--- config.mk ---
export PLATFORM = ihp-sg13g2
export DESIGN_NAME = serial_sub
export DESIGN_NICKNAME = d
export VERILOG_FILES = /design/src/rtl/serial_sub.sv
export SDC_FILE = /design/constraint.sdc
export NUM_CORES = 1
export LEC_CHECK = 0
export ABC_CLOCK_PERIOD_IN_PS = 2200
export BUFFER_PORTS_ARGS = -buffer_cell sg13g2_buf_2
export CAP_MARGIN = 10
export CORE_MARGIN = 17
export CORE_UTILIZATION = 35
export DETAILED_ROUTE_END_ITERATION = 8
export SYNTH_ARGS = -nofsm -noshare
export SYNTH_HDL_FRONTEND = slang
export SYNTH_SLANG_ARGS = --single-unit
--- constraint.sdc ---
create_clock -name clk -period 2.2 [get_ports clk]
set_input_delay 0.55 -clock clk [delete_from_list [all_inputs] [get_ports clk]]
set_output_delay 0.55 -clock clk [all_outputs]
set_load 0.01 [all_outputs]
--- src/rtl/serial_sub.sv ---
// serial_sub: digit-serial subtractor (Result = in1 - in2) with borrow/ovf/zero flags, optional slt via SERIAL_SUB_SLT_EN
module serial_sub #(
  parameter int WIDTH = 32,
  parameter int DIGIT = 4
) (
  input  logic             clk,
  input  logic             reset,
  input  logic             start,
  input  logic [WIDTH-1:0] in1,
  input  logic [WIDTH-1:0] in2,
  output logic             busy,
  output logic             done,
  output logic [WIDTH-1:0] Result,
  output logic             borrow,
  output logic             ovf,
  output logic             zero
`ifdef SERIAL_SUB_SLT_EN
  ,
  output logic             slt
`endif
);
  localparam int NDIG = WIDTH / DIGIT;
  localparam int CW = NDIG > 1 ? $clog2(NDIG) : 1;
  if (WIDTH % DIGIT != 0) begin : g_bad_digit
    $error("serial_sub: DIGIT must divide WIDTH");
  end
  typedef enum logic [1:0] {IDLE, RUN, DONE} state_t;
  state_t state_q, state_d;
  logic [WIDTH-1:0] a_q, a_d, b_q, b_d, res_q, res_d;
  logic [CW-1:0] cnt_q, cnt_d;
  logic brw_q, brw_d, borrow_q, borrow_d, ovf_q, ovf_d, zero_q, zero_d;
`ifdef SERIAL_SUB_SLT_EN
  logic slt_q, slt_d;
  assign slt = slt_q;
`endif
  logic [DIGIT:0] diff;
  logic last;
  assign diff = {1'b0, a_q[DIGIT-1:0]} - {1'b0, b_q[DIGIT-1:0]} - {{DIGIT{1'b0}}, brw_q};
  assign last = cnt_q == CW'(NDIG - 1);
  assign busy = state_q == RUN;
  assign done = state_q == DONE;
  assign Result = res_q;
  assign borrow = borrow_q;
  assign ovf = ovf_q;
  assign zero = zero_q;
  // a_q doubles as the result shift register: consumed minuend digits leave at the
  // bottom while difference digits enter at the top, so after the last digit the
  // low digit of a_q/b_q still held the original sign bits when they were used.
  always_comb begin
    state_d = state_q;
    a_d = a_q;
    b_d = b_q;
    cnt_d = cnt_q;
    brw_d = brw_q;
    res_d = res_q;
    borrow_d = borrow_q;
    ovf_d = ovf_q;
    zero_d = zero_q;
`ifdef SERIAL_SUB_SLT_EN
    slt_d = slt_q;
`endif
    if (state_q == RUN) begin
      a_d = WIDTH'({diff[DIGIT-1:0], a_q} >> DIGIT);
      b_d = b_q >> DIGIT;
      brw_d = diff[DIGIT];
      cnt_d = cnt_q + 1'b1;
      if (last) begin
        state_d = DONE;
        res_d = a_d;
        borrow_d = diff[DIGIT];
        ovf_d = (a_q[DIGIT-1] != b_q[DIGIT-1]) && (diff[DIGIT-1] != a_q[DIGIT-1]);
        zero_d = a_d == '0;
`ifdef SERIAL_SUB_SLT_EN
        slt_d = diff[DIGIT-1] ^ ovf_d;
`endif
      end
    end else begin
      state_d = start ? RUN : IDLE;
      if (start) begin
        a_d = in1;
        b_d = in2;
        cnt_d = '0;
        brw_d = 1'b0;
      end
    end
  end
  always_ff @(posedge clk) begin
    if (reset) begin
      state_q <= IDLE;
      a_q <= '0;
      b_q <= '0;
      cnt_q <= '0;
      brw_q <= 1'b0;
      res_q <= '0;
      borrow_q <= 1'b0;
      ovf_q <= 1'b0;
      zero_q <= 1'b0;
`ifdef SERIAL_SUB_SLT_EN
      slt_q <= 1'b0;
`endif
    end else begin
      state_q <= state_d;
      a_q <= a_d;
      b_q <= b_d;
      cnt_q <= cnt_d;
      brw_q <= brw_d;
      res_q <= res_d;
      borrow_q <= borrow_d;
      ovf_q <= ovf_d;
      zero_q <= zero_d;
`ifdef SERIAL_SUB_SLT_EN
      slt_q <= slt_d;
`endif
    end
  end
endmodule

==> impl_metrics.csv, run 1 <==
group,metric,value,unit
critical_path,required,2.38,ns
grt,grt_pass1_vias,4581,
synthesis,ys_seq_area_frac,0.535,
placed_design,dp_slack,0.596,ns
critical_path,regToRegSetupSlack,0.66,ns
placed_design,dp_cells,799,
critical_path,cp-start-kind,"register",
synthesis,ys_seq_elements,105,
timing,fin_crit_sh,0.699,
clock_network,clock_path_buffers,2,
critical_path,worstRegToRegCells,9,
drt,drt_pre_antenna_iters,4,
critical_path,r2r_start,"state_q[1]$_SDFFE_PP0P_",
clock_network,cts_max_level,4,
critical_path,critical_path_class,"reg -> reg",
cells_and_area,num-fill-cells,1642,
timing,finalSetupTns,0,ns
floorplan,rows,43,
timing,rsz0062_at_grt,"no",
drt,dr_wl_metal3,9.12,mm
placed_design,gp_congestion,0.501,
drt,drt_iter0_drc,170,
cells_and_area,diodes,0,
timing,setup_slack,0.662,ns
grt,overflow,0,
floorplan,start_util,0.358,
job,cap_violations,0,
grt,antenna_found_initial,0,
synthesis,synth.area.top_cells,"dfrbpq_1 54%, mux2_1 11%, nor2_1 9.2%, nor3_1 6.2%, nand2_1 5.2%",
drt,vias,4329,
floorplan,die_h,200,microns
drt,ant_nets,0,
worst_hold_path,hold_path_class,"reg -> reg",
timing,drv_fanout,1,
power_and_ir_drop,ir_drop,13.2,mV
worst_hold_path,min_delay_worst_endpoint,"ovf$_SDFFE_PP0P_",
synthesis,synth_top_area_cell,"dfrbpq_1",
clock_network,path_clk_slew,0.03,ns
clock_network,cts-root-buf,"buf_8",
drt,avgViaCountPerCell,5.26,
clock_network,cts-buffers-inserted,17,
timing,max_freq,650,MHz
clock_network,insertion_delay,0.30,ns
power_and_ir_drop,total_leakage_power,968,nW
synthesis,yosys_warnings,1,
cells_and_area,area_delta_synth_final,27.0,%
clock_network,postCtsHoldBufs,0,
drt,routed_wl,19.6,mm
floorplan,dieArea,39900,sq um
outcome,outcome,"finished with violations",
timing,setup_viol,0,
outcome,violations,"max-fanout violations",
drt,drt-wirelength-per-cell,23.8,microns
power_and_ir_drop,finalPower,4.80,mW
clock_network,clkSinkCount,105,
synthesis,synth_cell_types,28,
timing,slew_headroom,0.876,
grt,grt_first_pass_wirelength,30.6,mm
clock_network,tritoncts,"built",
critical_path,end_kind,"register",
placed_design,port_buffers,103,
floorplan,tap_cells,0,
clock_network,cts_resized,0,
floorplan,ioPinCount,104,
critical_path,r2r-end,"a_q[30]$_SDFFE_PP0P_",
synthesis,synth_most_common_cell,"nor2_1",
cells_and_area,drive_gt1_frac,0.153,
timing,tightest_slew,0.312,ns
worst_hold_path,hold_start,"ovf$_SDFFE_PP0P_",
cells_and_area,final_nets,885,
power_and_ir_drop,powerDensity,393,nW/um^2
critical_path,arrival,1.72,ns
synthesis,synth_area,9610,sq um
floorplan,core_area,26800,sq um
drt,metal2Wirelength,10.2,mm
drt,drc,0,
grt,grt_start_max_net_pins,17,
critical_path,path_max_fanout,8,
timing,drv_slew,0,
synthesis,synth_cells,576,
timing,final_hold_viol_count,0,
grt,grt.total_usage,0.0681,
worst_hold_path,worstHoldPathCells,2,
drt,wl_metal4,288,microns
timing,fin_skew,0.00410,ns
synthesis,synthFlopType,"dfrbpq_1",
placed_design,dp_hpwl,15.6,mm
synthesis,syn_avg_cell_area,16.7,sq um
clock_network,post-cts-setup-buffers,0,
floorplan,die_w,200,microns
cells_and_area,layoutNonFillerInstCount,823,
synthesis,synth_top_area_frac,0.535,
synthesis,synth_common_cells,"122 x nor2_1, 105 x dfrbpq_1, 69 x nand2_1",
timing,post-route-min-period,1.54,ns
## report_power, final
group	switching (mW)	internal [mW]
logic	0.203	0.180
clock network	0.563	1.10
registers	0.0559	2.70
total	0.822	3.98
## routing by layer
layer,vias to the layer above,GRT usage,share of wire
Metal2,1880,0.162,0.52
Metal5,-,0,0.000051
Metal1,2403,-,-
Metal4,2,0.00123,0.015
Metal3,44,0.114,0.46
## layout by cell type, fill, tap and decap left out
cell / synthesis / routed
a21o_1: 2 / 2
a21oi_1: 47 / 47
a221oi_1: 2 / 2
a22oi_1: 1 / 1
and2_1: 1 / 1
and4_1: 2 / 2
buf_1: 41 / 56
buf_16: 0 / 16
buf_2: 0 / 105
buf_8: 0 / 2
dfrbpq_1: 105 / 105
inv_1: 7 / 14
inv_8: 1 / 1
mux2_1: 57 / 57
nand2_1: 69 / 69
nand2b_1: 9 / 9
nand2b_2: 1 / 1
nand3_1: 2 / 2
nand3b_1: 1 / 1
nand4_1: 3 / 3
nor2_1: 122 / 122
nor2b_1: 8 / 8
nor3_1: 66 / 66
nor4_1: 7 / 7
nor4_2: 1 / 1
o21ai_1: 11 / 11
or4_1: 1 / 1
tiehi: 1 / 105
xnor2_1: 4 / 4
xor2_1: 2 / 2
## worst max-delay path, cell delays in order, from the launching register on
cell,delay (ns)
dfrbpq_1,0.17
nand2b_1,0.29
inv_8,0.06
buf_1,0.14
buf_1,0.20
buf_1,0.19
buf_1,0.19
a21oi_1,0.06
a21oi_1,0.08
nor2_1,0.04
## area by class of cell
class / instances / area (sq um) / share of cell area
Sequential cell: 105 / 5140 / 0.421
Multi-Input combinational cell: 419 / 4080 / 0.334
Timing Repair Buffer: 162 / 1380 / 0.113
Tie cell: 105 / 762 / 0.0624
Clock buffer: 17 / 749 / 0.0614
Inverter: 8 / 56.2 / 0.00461
Clock inverter: 7 / 38.1 / 0.00312
## metrics by stage
step | hold WS [ns] | utilization | instance area [sq um]
2_1_floorplan | 0.287 | - | 10400
3_3_place_gp | 0.278 | 0.426 | 11400
3_5_place_dp | 0.278 | 0.426 | 11400
4_1_cts | 0.287 | 0.455 | 12200
5_1_grt | 0.300 | 0.455 | 12200
6_report | 0.280 | 0.455 | 12200
## state kept, by name, summed over array words and instances (netlist names)
register,count
b_q,32
state_q,2
ovf,1
zero,1
brw_q,1
cnt_q,3
a_q,32
Result,32
borrow,1
## how the worst max path moves through the flow
stage                                       start                   end  depth (start not counted)
after floorplan                             start   b_q[3]$_SDFFE_PP0P_                          6
after global placement                      reset  b_q[30]$_SDFFE_PP0P_                          6
after detailed placement                    reset  b_q[24]$_SDFFE_PP0P_                          6
after CTS                 state_q[1]$_SDFFE_PP0P_  a_q[30]$_SDFFE_PP0P_                          9
after global routing      state_q[0]$_SDFFE_PP0P_  a_q[30]$_SDFFE_PP0P_                          9
final                     state_q[1]$_SDFFE_PP0P_  a_q[30]$_SDFFE_PP0P_                          9
## logic make-up after synthesis
kind of cell / synth area share
other: 0.000755
DFF: 0.535
buffers and inverters: 0.0398
muxes: 0.108
xor gates and xnor gates: 0.00906
AOI/OAI and AO/OA: 0.0615
and+or+nand+nor: 0.246
Note: power is estimated with default switching activity, not from simulation.
==> run 2: changes to the inputs <==
--- a/config.mk
+++ b/config.mk
@@ -5,7 +5,7 @@
 export SDC_FILE = /design/constraint.sdc
 export NUM_CORES = 1
 export LEC_CHECK = 0
-export ABC_CLOCK_PERIOD_IN_PS = 2200
+export ABC_CLOCK_PERIOD_IN_PS = 1400
 export BUFFER_PORTS_ARGS = -buffer_cell sg13g2_buf_2
 export CAP_MARGIN = 10
 export CORE_MARGIN = 17
==> constraint.sdc (replaced) <==
create_clock -name clk -period 1.4 [get_ports clk]
set_input_delay 0.35 -clock clk [delete_from_list [all_inputs] [get_ports clk]]
set_output_delay 0.35 -clock clk [all_outputs]
set_load 0.01 [all_outputs]
==> run 2 against run 1 <==
Compared with the run above:
- the flow still finishes with violations (max-fanout violations)
- non-clock buffer count up 6
- sequential share of layout area is 0.46 points lower
- design area increased by 1.1%
- register-to-register slack lost 0.51 ns
- clock-buffer cell count did not move
- critical path type is now reg -> out
- largest power group unchanged
==> impl_metrics.csv, run 2 (synthesis results as in run 1) <==
group,metric,value,unit
grt,grt_start_max_net_pins,17,
floorplan,die_w,200,microns
grt,grt.total_usage,0.0693,
clock_network,path_clk_slew,0.03,ns
timing,tightest_slew,0.244,ns
placed_design,gp_congestion,0.500,
drt,drt-wirelength-per-cell,24.1,microns
cells_and_area,final_common_cell,"nor2_1",
job,cap_violations,0,
outcome,violations,"max-fanout violations",
critical_path,required,1.05,ns
grt,grtUsagemetal2,0.172,
clock_network,cts-buffers-inserted,17,
floorplan,rows,43,
grt,antenna_found_initial,0,
timing,post-route-min-period,1.31,ns
timing,finalSetupTns,0,ns
cells_and_area,diodes,0,
grt,grt_pass1_vias,4585,
floorplan,die_h,200,microns
drt,drt_pre_antenna_iters,4,
floorplan,core_area,26800,sq um
clock_network,cts-root-buf,"buf_8",
grt,gr-usage-metal3,0.112,
critical_path,arrival,0.96,ns
floorplan,dieArea,39900,sq um
clock_network,clkSinkCount,105,
drt,drc,0,
drt,routed_wl,20.0,mm
critical_path,path_max_fanout,8,
grt,grt_first_pass_wirelength,31.2,mm
placed_design,dp_cells,805,
clock_network,tritoncts,"built",
timing,final_hold_viol_count,0,
clock_network,cts_max_level,4,
cells_and_area,layoutNonFillerInstCount,829,
power_and_ir_drop,powerDensity,613,nW/um^2
floorplan,tap_cells,0,
timing,max_freq,764,MHz
clock_network,clock_path_buffers,2,
placed_design,port_buffers,103,
placed_design,place_area,11500,sq um
power_and_ir_drop,ir_drop,12.3,mV
worst_hold_path,hold_path_class,"in -> reg",
drt,drt_iter0_drc,124,
critical_path,end_kind,"output port",
timing,setup_viol,0,
floorplan,start_util,0.358,
cells_and_area,area_delta_synth_final,28.4,%
placed_design,dp_hpwl,15.9,mm
drt,ant_nets,0,
floorplan,ioPinCount,104,
cells_and_area,final_nets,891,
timing,fin_skew,0.00615,ns
timing,slew_headroom,0.903,
grt,grt.busiest_layer,"Metal2",
timing,drv_slew,0,
timing,rsz0062_at_grt,"no",
clock_network,insertion_delay,0.30,ns
drt,avgViaCountPerCell,5.19,
cells_and_area,layout_common_cells,"122 x nor2_1, 112 x buf_2, 105 x dfrbpq_1, 105 x tiehi, 69 x nand2_1",
grt,metal4_usage,0,
grt,overflow,0,
power_and_ir_drop,total_leakage_power,970,nW
timing,drv_fanout,1,
drt,vias,4299,
outcome,outcome,"finished with violations",
cells_and_area,design_area,12300,sq um
clock_network,postCtsHoldBufs,0,
cells_and_area,drive_gt1_frac,0.168,
critical_path,cp-start-kind,"register",
timing,fin_crit_sh,0.935,
power_and_ir_drop,finalPower,7.57,mW
critical_path,critical_path_class,"reg -> out",
[run 2: changes by cell type in the layout (fill, tap and decap cells not counted), sizes merged]
cell  delta
buf      +6
[run 2: where the power goes]
group	internal (mW)	switching [mW]
clock network	1.73	0.890
logic	0.294	0.325
registers	4.25	0.0884
total	6.27	1.30
[run 2: worst paths after layout]
| kind | startpoint | cells after the start | slack, ns | endpoint |
|---|---|---|---|---|
| min reg2reg | ovf$_SDFFE_PP0P_ | 2 | 0.29 | ovf$_SDFFE_PP0P_ |
| min | in2[28] | 3 | 0.24 | b_q[28]$_SDFFE_PP0P_ |
| max | state_q[1]$_SDFFE_PP0P_ | 5 | 0.09 | busy |
| max reg2reg | b_q[0]$_SDFFE_PP0P_ | 6 | 0.15 | ovf$_SDFFE_PP0P_ |
[run 2: per-stage QoR]
step                hold WS [ns]  setup slack, ns  utilization
finish                     0.240           0.0914        0.460
global route               0.220           0.0155        0.460
detailed placement         0.278            0.125        0.430
floorplan                  0.287            0.197            -
CTS                        0.225          0.00105        0.460
global placement           0.273            0.156        0.430
[run 2: timing repair]
| item | 4_1_cts | 5_1_grt |
|---|---|---|
| gates cloned | 0 | 0 |
| endpoints found under the hold margin | 0 | 0 |
| gates resized for setup | 3 | 2 |
| setup buffers | 0 | 0 |
| setup endpoints to repair | 1 | 1 |
[run 2: worst max-delay path, stage by stage (launching register included)]
cell and delay [ns]:
dfrbpq_1 0.17, nand2b_2 0.14, inv_8 0.03, buf_2 0.12, buf_8 0.10, buf_2 0.08
[run 2: layout make-up]
type / instances / area (sq um)
fillers: 1619 / 14500
repair buffers: 168 / 1510
flip-flops and latches: 105 / 5140
clock inverters: 7 / 38.1
inverters: 8 / 56.2
multi-input cells: 419 / 4090
clock buffers: 17 / 749
tie cells: 105 / 762
[run 2: per-layer routing]
layer	up-vias	routed length [microns]	share of wire
Metal5	-	0	0
Metal4	0	197	0.0098
Metal3	42	8840	0.44
Metal2	1838	11000	0.55
Metal1	2419	-	-
